**src/rtl/uart_pkg.sv**
```systemverilog
// ---------------------------------------------------------------------------
// uart_pkg
// Shared UART definitions: register map addresses, CTRL register bit
// positions and the encoding of the divisor-change FSM used by baud_cfg_ctrl.
// ---------------------------------------------------------------------------
package uart_pkg;

   // Register map (2-bit address space)
   localparam logic [1:0] ADDR_DLL    = 2'd0;
   localparam logic [1:0] ADDR_DLH    = 2'd1;
   localparam logic [1:0] ADDR_CTRL   = 2'd2;
   localparam logic [1:0] ADDR_STATUS = 2'd3;

   // CTRL register bit positions (write-only strobes, never stored)
   localparam int CTRL_COMMIT_BIT = 0;
   localparam int CTRL_FORCE_BIT  = 1;
   localparam int CTRL_CLR_BIT    = 2;

   // Divisor-change sequencer states
   typedef enum logic [1:0] {
      ST_IDLE      = 2'd0,
      ST_WAIT_IDLE = 2'd1,
      ST_HOLD      = 2'd2,
      ST_RELEASE   = 2'd3
   } cfg_state_e;

endpackage : uart_pkg

```
**src/rtl/baud_cfg_ctrl.sv**
```systemverilog
// ---------------------------------------------------------------------------
// baud_cfg_ctrl
// Register front-end for the UART baud generator. Software writes a new
// divisor into shadow DLL/DLH registers and commits it through CTRL. The
// commit waits for the transmitter and receiver to be idle (unless forced),
// then loads the shadow into div while holding the baud generator in reset
// for HOLD_CYC cycles, and finally pulses cfg_done.
//
// Ports
//   clk      : system clock, rising edge
//   rst      : asynchronous active-low reset
//   wr_en    : register write strobe
//   rd_en    : register read strobe
//   addr     : register select (DLL, DLH, CTRL, STATUS)
//   wdata    : write data
//   rdata    : registered read data, holds when rd_en is low
//   tx_busy  : transmitter mid-frame
//   rx_busy  : receiver mid-frame
//   div      : active divisor {DLH,DLL} to the baud generator
//   bg_rst   : active-high reset to the baud generator
//   cfg_done : one-cycle pulse when a new divisor takes effect
//   cfg_err  : sticky flag, set when a zero divisor commit is rejected
// ---------------------------------------------------------------------------
module baud_cfg_ctrl
   import uart_pkg::*;
#(
   parameter logic [15:0] DIV_RST  = 16'h0006,
   parameter int          HOLD_CYC = 2
) (
   input  logic        clk,
   input  logic        rst,
   input  logic        wr_en,
   input  logic        rd_en,
   input  logic [1:0]  addr,
   input  logic [7:0]  wdata,
   output logic [7:0]  rdata,
   input  logic        tx_busy,
   input  logic        rx_busy,
   output logic [15:0] div,
   output logic        bg_rst,
   output logic        cfg_done,
   output logic        cfg_err
);

   localparam int CNT_W = (HOLD_CYC > 1) ? $clog2(HOLD_CYC) : 1;
   localparam logic [CNT_W-1:0] CNT_LAST = CNT_W'(HOLD_CYC - 1);

   cfg_state_e       state_q, state_d;
   logic [CNT_W-1:0] cnt_q, cnt_d;
   logic [7:0]       dll_q, dll_d;
   logic [7:0]       dlh_q, dlh_d;
   logic [15:0]      div_q, div_d;
   logic             bg_rst_q, bg_rst_d;
   logic             cfg_done_q, cfg_done_d;
   logic             cfg_err_q, cfg_err_d;
   logic [7:0]       rdata_q, rdata_d;

   logic             wr_ctrl;
   logic             commit;
   logic             frc;
   logic             clr_err;

   always_comb begin
      state_d    = state_q;
      cnt_d      = cnt_q;
      dll_d      = dll_q;
      dlh_d      = dlh_q;
      div_d      = div_q;
      cfg_err_d  = cfg_err_q;
      rdata_d    = rdata_q;

      wr_ctrl = wr_en && (addr == ADDR_CTRL);
      commit  = wr_ctrl && wdata[CTRL_COMMIT_BIT];
      frc     = wr_ctrl && wdata[CTRL_FORCE_BIT];
      clr_err = wr_ctrl && wdata[CTRL_CLR_BIT];

      // Shadow writes are accepted in every state; div only moves on HOLD entry.
      if (wr_en && (addr == ADDR_DLL)) dll_d = wdata;
      if (wr_en && (addr == ADDR_DLH)) dlh_d = wdata;

      // Clear is applied before the commit is evaluated, so a combined
      // clear+commit of a zero divisor leaves the flag set.
      if (clr_err) cfg_err_d = 1'b0;

      unique case (state_q)
         ST_IDLE: begin
            if (commit) begin
               if ({dlh_q, dll_q} == 16'h0000) cfg_err_d = 1'b1;
               else if (frc)                   state_d   = ST_HOLD;
               else                            state_d   = ST_WAIT_IDLE;
            end
         end
         ST_WAIT_IDLE: begin
            if ((commit && frc) || (!tx_busy && !rx_busy)) state_d = ST_HOLD;
         end
         ST_HOLD: begin
            if (cnt_q == CNT_LAST) state_d = ST_RELEASE;
            else                   cnt_d   = cnt_q + 1'b1;
         end
         ST_RELEASE: begin
            state_d = ST_IDLE;
         end
         default: state_d = ST_IDLE;
      endcase

      // Divisor is captured from the shadow as it stands before this edge.
      if ((state_d == ST_HOLD) && (state_q != ST_HOLD)) begin
         div_d = {dlh_q, dll_q};
         cnt_d = '0;
      end

      bg_rst_d   = (state_d == ST_HOLD);
      cfg_done_d = (state_d == ST_RELEASE);

      if (rd_en) begin
         unique case (addr)
            ADDR_DLL:    rdata_d = dll_q;
            ADDR_DLH:    rdata_d = dlh_q;
            ADDR_CTRL:   rdata_d = 8'h00;
            ADDR_STATUS: rdata_d = {4'b0000, (state_q != ST_IDLE), cfg_err_q,
                                    tx_busy, rx_busy};
            default:     rdata_d = 8'h00;
         endcase
      end
   end

   always_ff @(posedge clk or negedge rst) begin
      if (!rst) begin
         state_q    <= ST_IDLE;
         cnt_q      <= '0;
         dll_q      <= DIV_RST[7:0];
         dlh_q      <= DIV_RST[15:8];
         div_q      <= DIV_RST;
         bg_rst_q   <= 1'b1;
         cfg_done_q <= 1'b0;
         cfg_err_q  <= 1'b0;
         rdata_q    <= 8'h00;
      end else begin
         state_q    <= state_d;
         cnt_q      <= cnt_d;
         dll_q      <= dll_d;
         dlh_q      <= dlh_d;
         div_q      <= div_d;
         bg_rst_q   <= bg_rst_d;
         cfg_done_q <= cfg_done_d;
         cfg_err_q  <= cfg_err_d;
         rdata_q    <= rdata_d;
      end
   end

   assign div      = div_q;
   assign bg_rst   = bg_rst_q;
   assign cfg_done = cfg_done_q;
   assign cfg_err  = cfg_err_q;
   assign rdata    = rdata_q;

endmodule : baud_cfg_ctrl

```
**config.mk**
```make
export PLATFORM = ihp-sg13g2
export DESIGN_NAME = baud_cfg_ctrl
export DESIGN_NICKNAME = d
export VERILOG_FILES = /design/src/rtl/uart_pkg.sv /design/src/rtl/baud_cfg_ctrl.sv
export SDC_FILE = /design/constraint.sdc
export NUM_CORES = 1
export LEC_CHECK = 0
export BUFFER_PORTS_ARGS = -buffer_cell sg13g2_buf_4
export CORE_MARGIN = 30
export CORE_UTILIZATION = 49
export CTS_CLUSTER_SIZE = 7
export DETAILED_ROUTE_END_ITERATION = 10
export GPL_ROUTABILITY_DRIVEN = 0
export PLACE_DENSITY_LB_ADDON = 0.3
export SLEW_MARGIN = 20
export SYNTH_ARGS = -nofsm -noshare
export SYNTH_HDL_FRONTEND = slang
export SYNTH_SLANG_ARGS = --single-unit
```
**constraint.sdc**
```tcl
create_clock -name clk -period 1.1 [get_ports clk]
set_input_delay 0.11 -clock clk [delete_from_list [all_inputs] [get_ports clk]]
set_output_delay 0.11 -clock clk [all_outputs]
set_load 0.02 [all_outputs]
```
**ihp-sg13g2_excerpts/config.mk**
```make
# Some lines of ihp-sg13g2/config.mk
# The design's config.mk overrides what is set with ?=.
export DONT_USE_CELLS += \
sg13g2_lgcp_1 \
sg13g2_sighold \
sg13g2_slgcp_1 \
sg13g2_dfrbp_2
export MIN_ROUTING_LAYER    ?= Metal2
export MAX_ROUTING_LAYER    ?= Metal5
```
**ihp-sg13g2_excerpts/tech.lef**
```lef
# Some lines of ihp-sg13g2/lef/sg13g2_tech.lef
LAYER Metal1
  TYPE ROUTING ;
  DIRECTION HORIZONTAL ;
  PITCH 0.42 ;
  WIDTH 0.16 ;
END Metal1
LAYER Metal2
  TYPE ROUTING ;
  DIRECTION VERTICAL ;
  PITCH 0.48 ;
  WIDTH 0.20 ;
END Metal2
LAYER Metal3
  TYPE ROUTING ;
  DIRECTION HORIZONTAL ;
  PITCH 0.42 ;
  WIDTH 0.20 ;
END Metal3
LAYER Metal4
  TYPE ROUTING ;
  DIRECTION VERTICAL ;
  PITCH 0.48 ;
  WIDTH 0.20 ;
END Metal4
LAYER Metal5
  TYPE ROUTING ;
  DIRECTION HORIZONTAL ;
  PITCH 0.42 ;
  WIDTH 0.20 ;
END Metal5
# Some lines of ihp-sg13g2/lef/sg13g2_stdcell.lef
SITE CoreSite
  CLASS CORE ;
  SIZE 0.48 BY 3.78 ;
END CoreSite
```
**ihp-sg13g2_excerpts/setRC.tcl**
```tcl
# Some lines of ihp-sg13g2/setRC.tcl
# Resistance in kohm and capacitance in pF, per um of wire. Final timing uses extracted values instead.
set_layer_rc -layer Metal2 -resistance 2.53519E-03 -capacitance 1.69121E-04
set_layer_rc -layer Metal3 -resistance 1.54329E-03 -capacitance 1.82832E-04
set_layer_rc -layer Metal4 -resistance 6.31424E-04 -capacitance 1.66454E-04
set_layer_rc -layer Metal5 -resistance 6.84051E-04 -capacitance 8.57431E-05
set_wire_rc -signal -resistance 2.07259E-03 -capacitance 1.73072E-04
set_wire_rc -clock -resistance 2.48603E-03 -capacitance 1.44812E-04
```
**ihp-sg13g2_excerpts/cells.lib**
```liberty
/* Excerpt of the cell library that the flow read, with its values unchanged. Cells: for some kinds
   of gate, the type with the most total area after synthesis (run 1). Some cells of the worst setup
   path after layout (run 1) are included. Some of that path's arcs have their delay table, with
   only the index points near the path's slews and loads. Where several tables fit an arc's edges,
   the slowest sets its delay; tables that set no delay on this path are left out. Other cells,
   attributes and tables are omitted. */
/* ihp-sg13g2/lib/sg13g2_stdcell_typ_1p20V_25C.lib */
library (sg13g2_stdcell_typ_1p20V_25C) {
  delay_model : table_lookup;
  capacitive_load_unit (1,pf);
  leakage_power_unit : "1pW";
  time_unit : "1ns";
  voltage_unit : "1V";
  nom_temperature : 25;
  nom_voltage : 1.2;
  operating_conditions (sg13g2_stdcell_typ_1p20V_25C) {
    process : 1;
    temperature : 25;
    voltage : 1.2;
  }
  lu_table_template (TIMING_DELAY_7x7ds1) {
    variable_1 : input_net_transition;
    variable_2 : total_output_net_capacitance;
  }
  cell (sg13g2_a21o_1) {
    area : 12.7008;
    pin (X) {
      direction : "output";
      function : "((A1*A2)+B1)";
      max_capacitance : 0.3;
      timing () {
        related_pin : "A2";
        timing_sense : positive_unate;
        timing_type : combinational;
        when : "!B1";
        cell_fall (TIMING_DELAY_7x7ds1) {
          index_1 ("0.0186, 0.0966, 0.174");
          index_2 ("0.001, 0.0234");
          values ( \
            "0.100553, 0.165033", \
            "0.131804, 0.196942", \
            "0.153553, 0.220067" \
          );
        }
      }
    }
    pin (A1) {
      direction : "input";
      capacitance : 0.00271758;
      rise_capacitance : 0.00270998;
      fall_capacitance : 0.00272519;
    }
    pin (A2) {
      direction : "input";
      capacitance : 0.00280734;
      rise_capacitance : 0.00285139;
      fall_capacitance : 0.00276328;
    }
    pin (B1) {
      direction : "input";
      capacitance : 0.00263163;
      rise_capacitance : 0.00269596;
      fall_capacitance : 0.00256731;
    }
  }
  cell (sg13g2_a21oi_1) {
    area : 9.072;
    cell_leakage_power : 114.477;
    pin (Y) {
      direction : "output";
      function : "!((A1*A2)+B1)";
      max_capacitance : 0.3;
    }
    pin (A1) {
      direction : "input";
      capacitance : 0.00301392;
      rise_capacitance : 0.00298592;
      fall_capacitance : 0.00304192;
    }
    pin (A2) {
      direction : "input";
      capacitance : 0.00304949;
      rise_capacitance : 0.00309582;
      fall_capacitance : 0.00300316;
    }
    pin (B1) {
      direction : "input";
      capacitance : 0.00287829;
      rise_capacitance : 0.0029488;
      fall_capacitance : 0.00280779;
    }
  }
  cell (sg13g2_buf_4) {
    area : 14.5152;
    pin (X) {
      direction : "output";
      function : "A";
      max_capacitance : 1.2;
      timing () {
        related_pin : "A";
        timing_sense : positive_unate;
        timing_type : combinational;
        cell_fall (TIMING_DELAY_7x7ds1) {
          index_1 ("0.0186, 0.0966, 0.174");
          index_2 ("0.001, 0.0936");
          values ( \
            "0.0624446, 0.126646", \
            "0.0998451, 0.165055", \
            "0.124525, 0.191821" \
          );
        }
      }
    }
    pin (A) {
      direction : "input";
      capacitance : 0.00370215;
      rise_capacitance : 0.0038592;
      fall_capacitance : 0.00354511;
    }
  }
  cell (sg13g2_dfrbpq_1) {
    area : 48.9888;
    cell_leakage_power : 510.516;
    pin (Q) {
      direction : "output";
      function : "IQ";
      max_capacitance : 0.3;
      timing () {
        related_pin : "CLK";
        timing_sense : non_unate;
        timing_type : rising_edge;
        cell_fall (TIMING_DELAY_7x7ds1) {
          index_1 ("0.0186, 0.0966, 0.174");
          index_2 ("0.001, 0.0234");
          values ( \
            "0.154285, 0.209118", \
            "0.191894, 0.246853", \
            "0.217177, 0.272107" \
          );
        }
      }
    }
    pin (CLK) {
      direction : "input";
      capacitance : 0.00276968;
      rise_capacitance : 0.00296935;
      fall_capacitance : 0.00253673;
    }
    pin (D) {
      direction : "input";
      capacitance : 0.00141962;
      rise_capacitance : 0.00140953;
      fall_capacitance : 0.00142972;
    }
    pin (RESET_B) {
      direction : "input";
      capacitance : 0.00508666;
      rise_capacitance : 0.00509659;
      fall_capacitance : 0.00507838;
    }
    ff (IQ,IQN) {
      clear : "RESET_B'";
      clocked_on : "CLK";
      next_state : "D";
    }
  }
  cell (sg13g2_mux2_1) {
    area : 18.144;
    cell_leakage_power : 246.339;
    pin (X) {
      direction : "output";
      function : "(!S*A0)+(S*A1)";
      max_capacitance : 0.3;
    }
    pin (A0) {
      direction : "input";
      capacitance : 0.00278055;
      rise_capacitance : 0.00282301;
      fall_capacitance : 0.00273808;
    }
    pin (A1) {
      direction : "input";
      capacitance : 0.00288461;
      rise_capacitance : 0.0029269;
      fall_capacitance : 0.00284232;
    }
    pin (S) {
      direction : "input";
      capacitance : 0.00505031;
      rise_capacitance : 0.00509659;
      fall_capacitance : 0.00500403;
    }
  }
  cell (sg13g2_mux2_2) {
    area : 19.9584;
    pin (X) {
      direction : "output";
      function : "(!S*A0)+(S*A1)";
      max_capacitance : 0.6;
      timing () {
        related_pin : "S";
        timing_sense : positive_unate;
        timing_type : combinational;
        when : "(!A0 * A1)";
        cell_fall (TIMING_DELAY_7x7ds1) {
          index_1 ("0.0186, 0.0966, 0.174");
          index_2 ("0.001, 0.0468");
          values ( \
            "0.129359, 0.208098", \
            "0.16078, 0.239513", \
            "0.184982, 0.264767" \
          );
        }
      }
    }
    pin (A0) {
      direction : "input";
      capacitance : 0.00277208;
      rise_capacitance : 0.00281155;
      fall_capacitance : 0.0027326;
    }
    pin (A1) {
      direction : "input";
      capacitance : 0.00287527;
      rise_capacitance : 0.00291488;
      fall_capacitance : 0.00283566;
    }
    pin (S) {
      direction : "input";
      capacitance : 0.00504218;
      rise_capacitance : 0.0050886;
      fall_capacitance : 0.00499575;
    }
  }
  cell (sg13g2_nand4_1) {
    area : 10.8864;
    pin (Y) {
      direction : "output";
      function : "!(A*B*C*D)";
      max_capacitance : 0.3;
      timing () {
        related_pin : "C";
        timing_sense : negative_unate;
        timing_type : combinational;
        cell_fall (TIMING_DELAY_7x7ds1) {
          index_1 ("0.0966, 0.174");
          index_2 ("0.001, 0.0234, 0.039");
          values ( \
            "0.10484, 0.287102, 0.410026", \
            "0.122763, 0.31317, 0.436788" \
          );
        }
      }
    }
    pin (A) {
      direction : "input";
      capacitance : 0.00287103;
      rise_capacitance : 0.00290247;
      fall_capacitance : 0.00283958;
    }
    pin (B) {
      direction : "input";
      capacitance : 0.00301034;
      rise_capacitance : 0.00310698;
      fall_capacitance : 0.00291369;
    }
    pin (C) {
      direction : "input";
      capacitance : 0.00302907;
      rise_capacitance : 0.00313842;
      fall_capacitance : 0.00291972;
    }
    pin (D) {
      direction : "input";
      capacitance : 0.00299934;
      rise_capacitance : 0.00312127;
      fall_capacitance : 0.00287742;
    }
  }
  cell (sg13g2_nor4_2) {
    area : 21.7728;
    pin (Y) {
      direction : "output";
      function : "!(A+B+C+D)";
      max_capacitance : 0.6;
      timing () {
        related_pin : "A";
        timing_sense : negative_unate;
        timing_type : combinational;
        cell_rise (TIMING_DELAY_7x7ds1) {
          index_1 ("0.0186, 0.0966");
          index_2 ("0.001, 0.0468");
          values ( \
            "0.111204, 0.386114", \
            "0.13666, 0.41212" \
          );
        }
      }
    }
    pin (A) {
      direction : "input";
      capacitance : 0.00575888;
      rise_capacitance : 0.00569235;
      fall_capacitance : 0.0058254;
    }
    pin (B) {
      direction : "input";
      capacitance : 0.00571716;
      rise_capacitance : 0.00569981;
      fall_capacitance : 0.0057345;
    }
    pin (C) {
      direction : "input";
      capacitance : 0.00567206;
      rise_capacitance : 0.00570015;
      fall_capacitance : 0.00564397;
    }
    pin (D) {
      direction : "input";
      capacitance : 0.00553397;
      rise_capacitance : 0.00571868;
      fall_capacitance : 0.00534926;
    }
  }
  cell (sg13g2_o21ai_1) {
    area : 9.072;
    cell_leakage_power : 126.64;
    pin (Y) {
      direction : "output";
      function : "!((A1+A2)*B1)";
      max_capacitance : 0.3;
    }
    pin (A1) {
      direction : "input";
      capacitance : 0.00337155;
      rise_capacitance : 0.00346418;
      fall_capacitance : 0.00327892;
    }
    pin (A2) {
      direction : "input";
      capacitance : 0.0033406;
      rise_capacitance : 0.00352754;
      fall_capacitance : 0.00315366;
    }
    pin (B1) {
      direction : "input";
      capacitance : 0.00320963;
      rise_capacitance : 0.00329962;
      fall_capacitance : 0.00311964;
    }
  }
}
```
==> Yosys cells after proc, flatten, opt, wreduce, memory -nomap -nowiden <==
Cells that the tools add are included.
{ "word_totals": {"regBits": 46, "in_bits": 16, "output_inout_bits": 27} }
{ "classes": {"n_addsub": 1, "n_eq_ne": 9, "muxes": 14, "n_reduce_logical": 17} }
{ "op_table": {"columns": ["operator", "n"], "rows": [
  ["$pmux 8 s4", 1],
  ["$logic_not 16->1", 1],
  ["$eq 2x2->1 const B", 6],
  ["$mux 2", 5],
  ["$logic_and 1x1->1", 9],
  ["$pmux 2 s4", 1],
  ["$mux 1", 7],
  ["$eq 2x1->1 const B", 2],
  ["$logic_not 2->1", 2],
  ["$reduce_bool 2->1", 2],
  ["$logic_not 1->1", 2],
  ["$ne 2x2->1 const B", 1],
  ["$add 1x1->1 const B", 1],
  ["$logic_or 1x1->1", 1]
]} }

==> Depth between registers and ports, before layout <==
Gate-level depths: netlist (run 1).
{ "depth": {"ltp_word": 10, "ltp_mapped": 8, "mapped_depth_nobuf": 5} }

==> Worst setup path before layout (run 1) <==
No wires, ideal clock.
{ "synth_timing": {"kind": "register to register", "from": "register dll_q[1]", "to": "register state_q[1]", "setup_time_ns": 0.122, "t_arrival_ns": 0.971, "required_ns": 0.978, "setup_slack_ns": 0.008, "path_stages_with_launch": 8, "n_path_buf": 2, "path_cell_list": "dfrbpq_1 inv_1 nor4_1 nand4_1 a21o_1 buf_8 buf_16 or2_2"} }
{ "synth_via": {"elab_chain_len": 4} }
{ "synth_rtl": {"columns": ["element", "line", "source"], "rows": [
  ["start: declaration", "baud_cfg_ctrl.sv:50", "logic [7:0] dll_q, dll_d;"],
  ["start signal: assignment", "baud_cfg_ctrl.sv:131", "dll_q <= DIV_RST[7:0];"],
  ["start signal: assignment", "baud_cfg_ctrl.sv:141", "dll_q <= dll_d;"],
  ["$logic_not 16->1", "baud_cfg_ctrl.sv:88", "if ({dlh_q, dll_q} == 16'h0000) cfg_err_d = 1'b1;"],
  ["$mux 2", "baud_cfg_ctrl.sv:88", null],
  ["$mux 2", "baud_cfg_ctrl.sv:87", "if (commit) begin"],
  ["$pmux 2 s4", "baud_cfg_ctrl.sv:85", "unique case (state_q)"],
  ["named net state_d[1]", "baud_cfg_ctrl.sv:48", "cfg_state_e state_q, state_d;"],
  ["end signal: assignment", "baud_cfg_ctrl.sv:139", "state_q <= state_d;"],
  ["end: declaration", "baud_cfg_ctrl.sv:48", null]
]} }
The timed path passes the listed nets, and every way through them passes these cells.
A chain may end at the register's enable or synchronous reset.

==> Final worst setup path (run 1) <==
{ "layout_timing": {"from": "register dlh_q[6]", "to": "register div_q[4] (netlist: div[4])"} }
{ "layout_via": {"elab_chain_len": 6} }
{ "layout_rtl": {"columns": ["element", "line", "source"], "rows": [
  ["start: declaration", "baud_cfg_ctrl.sv:51", "logic [7:0] dlh_q, dlh_d;"],
  ["start signal: assignment", "baud_cfg_ctrl.sv:132", "dlh_q <= DIV_RST[15:8];"],
  ["start signal: assignment", "baud_cfg_ctrl.sv:142", "dlh_q <= dlh_d;"],
  ["$logic_not 16->1", "baud_cfg_ctrl.sv:88", null],
  ["$mux 2", "baud_cfg_ctrl.sv:88", null],
  ["$mux 2", "baud_cfg_ctrl.sv:87", null],
  ["$pmux 2 s4", "baud_cfg_ctrl.sv:85", null],
  ["$eq 2x2->1", "baud_cfg_ctrl.sv:107", "if ((state_d == ST_HOLD) && (state_q != ST_HOLD)) begin"],
  ["$logic_and 1x1->1", "baud_cfg_ctrl.sv:107", null],
  ["end signal: assignment", "baud_cfg_ctrl.sv:143", "div_q <= div_d;"],
  ["end: declaration", "baud_cfg_ctrl.sv:52", "logic [15:0] div_q, div_d;"]
]} }
Every way passes these cells.

==> The excerpt's cells in the synthesized netlist (run 1) <==
{ "synth_cells_by_type": {"columns": ["lib_cell", "n", "area_um2"], "rows": [
  ["dfrbpq_1", 46, 2253.5],
  ["mux2_1", 18, 326.6],
  ["mux2_2", 12, 239.5],
  ["o21ai_1", 13, 117.9],
  ["a21oi_1", 9, 81.6],
  ["a21o_1", 1, 12.7],
  ["nand4_1", 1, 10.9],
  ["other types (16)", 61, 587.7],
  ["total", 161, 3630.5]
]} }

==> Slew, load and delay along the final worst setup path (run 1) <==
Extracted parasitics: loads include the wires, and delays are computed at the effective capacitance, not at the whole load.
{ "layout_path_start": {"kind": "register to register", "launch_clock_arrival_ns": 0.2204} }
{ "layout_path_arcs": {"columns": ["lib_cell", "pins", "edge_in_out", "input_wire_delay_ns", "input_slew_ns", "load_cap_pF", "cell_delay_ns", "t_out_ns"], "rows": [
  ["dfrbpq_1", "CLK to Q", "rise to fall", 0.0000, 0.0411, 0.0087, 0.1841, 0.4045],
  ["nor4_2", "A to Y", "fall to rise", 0.0000, 0.0356, 0.0107, 0.1752, 0.5797],
  ["nand4_1", "C to Y", "rise to fall", 0.0002, 0.1484, 0.0103, 0.1946, 0.7745],
  ["a21o_1", "A2 to X", "fall to fall", 0.0002, 0.1500, 0.0126, 0.1811, 0.9558],
  ["buf_4", "A to X", "fall to fall", 0.0000, 0.0558, 0.0542, 0.1167, 1.0726],
  ["mux2_2", "S to X", "fall to fall", 0.0012, 0.0557, 0.0040, 0.1494, 1.2232]
]} }
{ "layout_capture": {"t_arrival_ns": 1.2233, "required_ns": 1.2100, "setup_slack_ns": -0.0133} }

==> flow_summary.ini, run 1 <==
[run_status]
status = finished, violations left
violations = negative setup slack

[layout]
area_growth_pct = 28.4
antenna_cells = 0
nets = 265
drive_above_1_share_pct = 31.7

[timing]
drv_fanout = 0
rsz0062_at_grt = yes
max_slew_margin_pct = 92.3
period_needed_ns = 1.11
finalSetupViolCount = 9
tns_ns = -0.0801
setup_ws_ns = -0.0133
worst_hold_slack_ns = 0.0542
tightest_slew_ns = 0.193
finalHoldViolCount = 0
maxSlewViolCount = 0
skew_ns = 0.00279
finalCritPeriodShare_pct = 101
max_clock_freq_ghz = 0.898

[critical_path]
crit_fanout = 8
critPathCaptureType = flop
crit_family = simple AND/OR/NAND/NOR gates
worstPathArrival_ns = 1.22
crit_start = dlh_q[6]
crit_type = reg2reg
r2r_start = dlh_q[6]
path_cells = nor4_2 > nand4_1 > a21o_1 > buf_4 > mux2_2
cpPeakStageDelay_ns = 0.19
cp_data_required_time_ns = 1.21
crit_buf_inv = 1
cp-start-kind = flop
slowest_stage = nand4_1

[clock_tree]
clockRootBuffer = buf_4
tritoncts = done
clkLatencyLatePin_ns = 0.22
clock_sinks = 46
path_clk_slew_ns = 0.04
htree_levels = 3
cts_buffers = 9
clockBufferDepth = 2

[power_and_ir_drop]
powerDensity_nw_per_um2 = 1090
ir_worst_vdd_uv = 6650
leakagePower_nw = 188

[detailed_routing]
drtIter0Drc = 133
vias = 1461
wl_um = 7380
ant_nets = 0
viasPerCell = 5.87
drc = 0
routedWlPerCell_um = 29.6
dr.pass1.iters = 4

[global_routing]
grt_antenna_before_repair = 0
grt_pass1_vias = 1582
grt_max_degree = 9
grt_first_pass_wirelength_um = 11100
grtUsageTotal_pct = 4.74
gr-total-overflow = 0

[yosys]
syn-num-nets = 177
synth_seq_cells = 46
synth_area_um2 = 3630
synth_seq_area_share_pct = 62.1
synth_area_per_cell_um2 = 22.6
yosys.area.top_type = dfrbpq_1
ys_warn_count = 1
synth_area_leaders = dfrbpq_1 (62%), mux2_1 (9.0%), mux2_2 (6.6%)
synth_cells = 161
ys_types = 23
synth_top_area_share_pct = 62.1

[place]
port_buffers = 42
hpwl_um = 5980

[worst_hold_path]
min_path_type = in2reg
worstHoldStart = wdata[1]

[die]
nWellTaps = 0
start_util_pct = 51.1
num_rows = 22
die_area_um2 = 21300
core-area_um2 = 7110
fp.dieW_um = 146
ios = 43
die_h_um = 146

[run]
cap_violations = 0
synth_stat cells (all sizes together):
cell type   n
a22oi       4
inv         8
dfrbpq     46
buf         7
nor4        5
nand2b      5
or2         2
or4         1
nand4       1
nand2       7
nor2b       6
nand3b      2
nor2       11
a221oi      1
o21ai      13
mux2       30
a21o        1
and2        2
a21oi       9
worst paths after layout:
kind,end,slack [ns],cells past startpoint
min in group asynchronous,state_q[1],0.10,1
worst max register to register,div[4],-0.01,5
worst min register to register,rdata[6],0.30,2
max in group asynchronous,dll_q[7],0.63,3
worst max-delay path,div[4],-0.01,5
worst min-delay path,dll_q[1],0.05,2
report_power, final:
part / total [W] / internal (W) / switching (W)
Combinational: 0.00132 / 0.000739 / 0.000578
Clock: 0.000645 / 0.000306 / 0.000339
Sequential: 0.00311 / 0.00291 / 0.000200
Total: 0.00507 / 0.00396 / 0.00112
layer usage:
metal | vias to the layer above | GRT usage (%) | routed length [µm]
Metal5 | - | 0 | 0
Metal2 | 661 | 12.5 | 4220
Metal1 | 778 | - | -
Metal3 | 22 | 7.10 | 3080
Metal4 | 0 | 0 | 82
registers in the layout, indices dropped and copies added, names as in the netlist:
name      flops
state_q       2
cfg_done      1
cnt_q         1
cfg_err       1
dlh_q         8
bg_rst        1
rdata         8
dll_q         8
div          16
area by class of cell:
class	count	area [µm²]
fillers	341	2440
flip-flops and latches	46	2260
multi-input cells	100	1260
repair buffers	84	958
clock buffers	9	131
inverters	8	50.8
clock inverters	2	10.9
layout by cell type (no fill, tap or decap), drive strengths merged:
master   n
a221oi   1
a21o     1
a21oi    9
nor4     5
or2      2
buf     93
nand2    7
nor2b    6
nand3b   2
dfrbpq  46
a22oi    4
and2     2
nand2b   5
nor2    11
or4      1
o21ai   13
nand4    1
mux2    30
inv     10
cell families (layout without fill, tap and decap cells):
group	Yosys count	after routing	synth area share [%]
AO/OA/AOI/OAI	28	28	7.44
multiplexers	30	30	15.6
flip-flops	46	46	62.1
buffers and inverters	15	103	4.55
AND/OR/NAND/NOR	42	42	10.3
metrics by stage:
stage / area [µm²] / utilization (%) / worst slack [ns] / power (W) / cells
final: 4660 / 65.6 / -0.0133 / 0.00507 / 249
after global routing: 4660 / 65.6 / -0.0680 / 0.00529 / 249
after floorplan: 3630 / - / 0.00756 / 0.00377 / 161
after global placement: 4430 / 62.4 / -0.0468 / 0.00440 / 235
after detailed placement: 4430 / 62.4 / -0.104 / 0.00446 / 235
after CTS: 4620 / 65.1 / -0.00238 / 0.00512 / 247
repair_timing:
item	in CTS	in global routing
setup buffers	2	2
hold endpoints to repair	0	0
hold buffers	0	0
endpoints found under the setup margin	19	20
pin swaps	4	3
resized for setup	7	5
Note: power is estimated with default switching activity, not from simulation.
==> inputs of run 2 (changes only) <==
Settings changed: CAP_MARGIN set to 30, CORE_UTILIZATION 49 to 35.
==> flow_summary.ini, run 2 (synthesized netlist as in run 1, its figures left out) <==
[detailed_routing]
routedWlPerCell_um = 28.5
vias = 1380
wl_um = 7000
drc = 0
dr.pass1.iters = 4
ant_nets = 0
viasPerCell = 5.61
drtIter0Drc = 43

[global_routing]
grt_first_pass_wirelength_um = 10900
grtUsageTotal_pct = 3.87
grt_pass1_vias = 1641
grt_antenna_before_repair = 0
grt_max_degree = 9
gr-total-overflow = 0

[clock_tree]
cts_buffers = 9
clockBufferDepth = 2
clock_sinks = 46
clkLatencyLatePin_ns = 0.23
tritoncts = done
htree_levels = 3
path_clk_slew_ns = 0.04
clockRootBuffer = buf_4

[critical_path]
endpoint = div[3]
worstPathArrival_ns = 1.20
path_cells = nor4_1 > nand4_1 > a21o_2 > buf_4 > mux2_2
rr_endpoint = div[3]
cp-start-kind = flop
reg2reg_slack_ns = 0.01
crit_buf_inv = 1
cp_data_required_time_ns = 1.21
crit_cells = 5
crit_type = reg2reg
cpPeakStageDelay_ns = 0.20
crit_start = dlh_q[7]
r2r_start = dlh_q[7]
r2r_cells = 5
slowest_stage = a21o_2
critPathCaptureType = flop
crit_fanout = 6
crit_family = simple AND/OR/NAND/NOR gates

[layout]
antenna_cells = 0
multiInputGateArea_um2 = 1240
instances_no_fill = 246
area_growth_pct = 26.9
drive_above_1_share_pct = 31.3
design_area_um2 = 4610
nFillCells = 578
largest_reg_flops = 16
ff_latch_area_um2 = 2260
layout_common_cells = buf_4 (53), dfrbpq_1 (45), buf_1 (33), mux2_1 (18), o21ai_1 (13)
nets = 262
mostFrequentLayoutCell = buf_4

[power_and_ir_drop]
powerDensity_nw_per_um2 = 1090
leakagePower_nw = 367
ir_worst_vdd_uv = 6080

[die]
die_h_um = 162
ios = 43
start_util_pct = 36.5
die_area_um2 = 26200
fp.dieW_um = 162
nWellTaps = 0
num_rows = 26
core-area_um2 = 9950

[worst_hold_path]
min_path_type = in2reg
worstHoldStart = wdata[2]

[run]
cap_violations = 0

[timing]
skew_ns = 0.00255
rsz0062_at_grt = yes
max_clock_freq_ghz = 0.918
max_slew_margin_pct = 91.3
finalHoldViolCount = 0
period_needed_ns = 1.09
finalCritPeriodShare_pct = 99.0
maxSlewViolCount = 0
drv_fanout = 0
finalSetupViolCount = 0
tightest_slew_ns = 0.219

[place]
placedCellCount = 235
hpwl_um = 5730
port_buffers = 42
placed_cell_area_um2 = 4430

[run_status]
status = finished, final reports clean
## run 2: worst register-to-register path, stage delays in order, from the launching register on
cell and delay [ns]:
dfrbpq_1 0.19, nor4_1 0.16, nand4_1 0.17, a21o_2 0.20, buf_4 0.11, mux2_2 0.14
## run 2: area by class of cell
class | count | share of cell area (%)
clock buffers | 9 | 2.83
clock inverters | 2 | 0.236
inverters | 8 | 1.02
multi-input cells | 100 | 26.8
flip-flops and latches | 46 | 48.9
repair buffers | 81 | 20.2
## run 2: metrics by stage
| step | hold slack [ns] | setup TNS [ns] | total power (W) | utilization [%] | setup slack, ns |
|---|---|---|---|---|---|
| floorplan | 0.191 | 0 | 0.00377 | - | 0.00756 |
| global placement | 0.270 | -1.58 | 0.00443 | 44.5 | -0.110 |
| detailed placement | 0.275 | -1.11 | 0.00443 | 44.5 | -0.0754 |
| CTS | 0.0274 | -0.0112 | 0.00509 | 46.2 | -0.00341 |
| global route | 0.0304 | -0.545 | 0.00527 | 46.3 | -0.0401 |
| finish | 0.0381 | 0 | 0.00503 | 46.3 | 0.0109 |
## run 2: worst min path at each step
stage	to	slack, ns	cells after the start
after floorplan	dll_q[1]	0.19	1
after global placement	dll_q[2]	0.27	2
after detailed placement	cfg_done	0.27	1
after CTS	dll_q[2]	0.03	2
after global routing	dll_q[2]	0.03	2
final	dll_q[2]	0.04	2
## run 2: repair_timing
item                       4_1_cts  5_1_grt
hold buffers                     0        0
setup buffers                    1        0
setup endpoints to repair       17       19
gates cloned                     0        0
gates resized for setup          3        4
pin swaps                        3        3
## run 2: power by group
part | switching (W) | internal (W) | total (W)
Combinational | 0.000552 | 0.000738 | 0.00129
Clock | 0.000341 | 0.000306 | 0.000647
Sequential | 0.000181 | 0.00291 | 0.00309
## run 2: metal layers
metal   share of wire, %  track usage [%]  routed length (µm)
Metal2                55             9.69                3870
Metal4              0.36                0                  25
Metal5                 0                0                   0
Metal3                44             6.19                3110
==> inputs of run 3 (changes only) <==
Clock period 1.1 ns to 1.4 ns, I/O delays scaled along.
==> flow_summary.ini, run 3 (synthesized netlist as in run 1, its figures left out) <==
[die]
num_rows = 26
nWellTaps = 0
ios = 43
fp.dieW_um = 162
die_area_um2 = 26200
core-area_um2 = 9950
die_h_um = 162
start_util_pct = 36.5

[layout]
nets = 241
layout_common_cells = buf_4 (51), dfrbpq_1 (46), mux2_1 (18), buf_1 (16), o21ai_1 (13)
nFillCells = 594
drive_above_1_share_pct = 29.8
area_growth_pct = 21.0
largest_reg_flops = 16
antenna_cells = 0
mostFrequentLayoutCell = buf_4
design_area_um2 = 4390

[power_and_ir_drop]
powerDensity_nw_per_um2 = 889
ir_worst_vdd_uv = 7170
switching_share_pct = 21.5
seqPwrFrac_pct = 62.8
power.share.clock_pct = 13.3
leakagePower_nw = 374
combPwrFrac_pct = 23.9
internal-power_w = 0.00307
p_sw_w = 0.000841

[clock_tree]
clkLatencyLatePin_ns = 0.23
postCtsSetupRepairBufs = 0
ctsResizeCount = 0
clockBufferDepth = 2
hold_buffers = 0
cts_buffers = 9
path_clk_slew_ns = 0.05
tritoncts = done
htree_levels = 3
clock_sinks = 46
clockRootBuffer = buf_4

[detailed_routing]
vias = 1354
routedWlPerCell_um = 31.0
wl_metal3_um = 3090
dr.pass1.iters = 4
viasPerCell = 6.02
drc = 0
ant_nets = 0
wl_um = 6980
route.metal4.wl_um = 116
wl_metal2_um = 3770
drtIter0Drc = 58

[critical_path]
crit_fanout = 6
r2r_start = dlh_q[6]
critPathCaptureType = flop
worstPathArrival_ns = 1.39
cp-start-kind = flop
crit_start = dlh_q[6]
crit_type = reg2reg
cp_data_required_time_ns = 1.51

[place]
pre_cts_slack_ns = 0.0863
placed_cell_area_um2 = 4250
port_buffers = 42
hpwl_um = 5590

[timing]
setup_ws_ns = 0.127
period_needed_ns = 1.27
finalCritPeriodShare_pct = 91.0
worst_hold_slack_ns = 0.0777
drv_fanout = 0
tightest_slew_ns = 0.220
maxSlewViolCount = 0
skew_ns = 0.00579
max_clock_freq_ghz = 0.785
finalHoldViolCount = 0
max_slew_margin_pct = 91.2
tns_ns = 0
rsz0062_at_grt = no
finalSetupViolCount = 0

[run]
cap_violations = 0

[global_routing]
grt_antenna_before_repair = 0
grt_first_pass_wirelength_um = 10400
gr-total-overflow = 0
grt_pass1_vias = 1512
grt_max_degree = 9
grtUsageTotal_pct = 3.78

[worst_hold_path]
worstHoldStart = wdata[2]
min_path_type = in2reg

[run_status]
status = finished, final reports clean
-- run 3: changes by cell type in the layout (fill, tap and decap cells not counted), moves of 2 or more --
cell	change
buf_4	-2
inv_2	-2
nor4_1	+2
buf_1	-17
nor4_2	-2
inv_1	+2
-- run 3: cell type report --
| cell class | instances | area (µm²) | share of cell area [%] |
|---|---|---|---|
| clock buffers | 9 | 131 | 2.97 |
| clock inverters | 2 | 10.9 | 0.248 |
| inverters | 8 | 43.5 | 0.991 |
| multi-input cells | 100 | 1210 | 27.6 |
| flip-flops and latches | 46 | 2250 | 51.3 |
| repair buffers | 60 | 744 | 16.9 |
-- run 3: through the flow --
step	util (%)	cells	power, W
floorplan	-	161	0.00296
global placement	42.7	214	0.00345
detailed placement	42.7	214	0.00345
CTS	44.1	225	0.00397
global route	44.1	225	0.00410
finish	44.1	225	0.00391
-- run 3: worst paths after layout --
kind,endpoint,slack (ns),cells after the start
max in group asynchronous,rdata[7],0.86,3
worst max register to register,div[2],0.13,5
min in group asynchronous,dll_q[1],0.11,1
worst max-delay path,div[2],0.13,5
worst min-delay path,dll_q[2],0.08,2
worst min register to register,rdata[7],0.30,2
-- run 3: critical path, stage by stage, from the launching register on --
cell      delay [ns]
dfrbpq_1        0.20
nor4_1          0.21
nand4_1         0.23
a21o_1          0.18
buf_1           0.16
mux2_2          0.17
-- run 3: per-layer routing --
metal   up-vias  part of all wire (%)  global-route usage (%)
Metal1      729                     -                       -
Metal2      608                    54                    9.48
Metal3       17                    44                    6.02
Metal4        0                   1.7                       0
Metal5        -                     0                       0
-- run 3: power groups by stage --
stage | Sequential, W | Combinational (W) | Clock, W
finish | 0.00245 | 0.000935 | 0.000519
global route | 0.00249 | 0.00103 | 0.000580
CTS | 0.00246 | 0.000972 | 0.000530
detailed placement | 0.00248 | 0.000966 | 0
global placement | 0.00248 | 0.000966 | 0
floorplan | 0.00255 | 0.000405 | 0
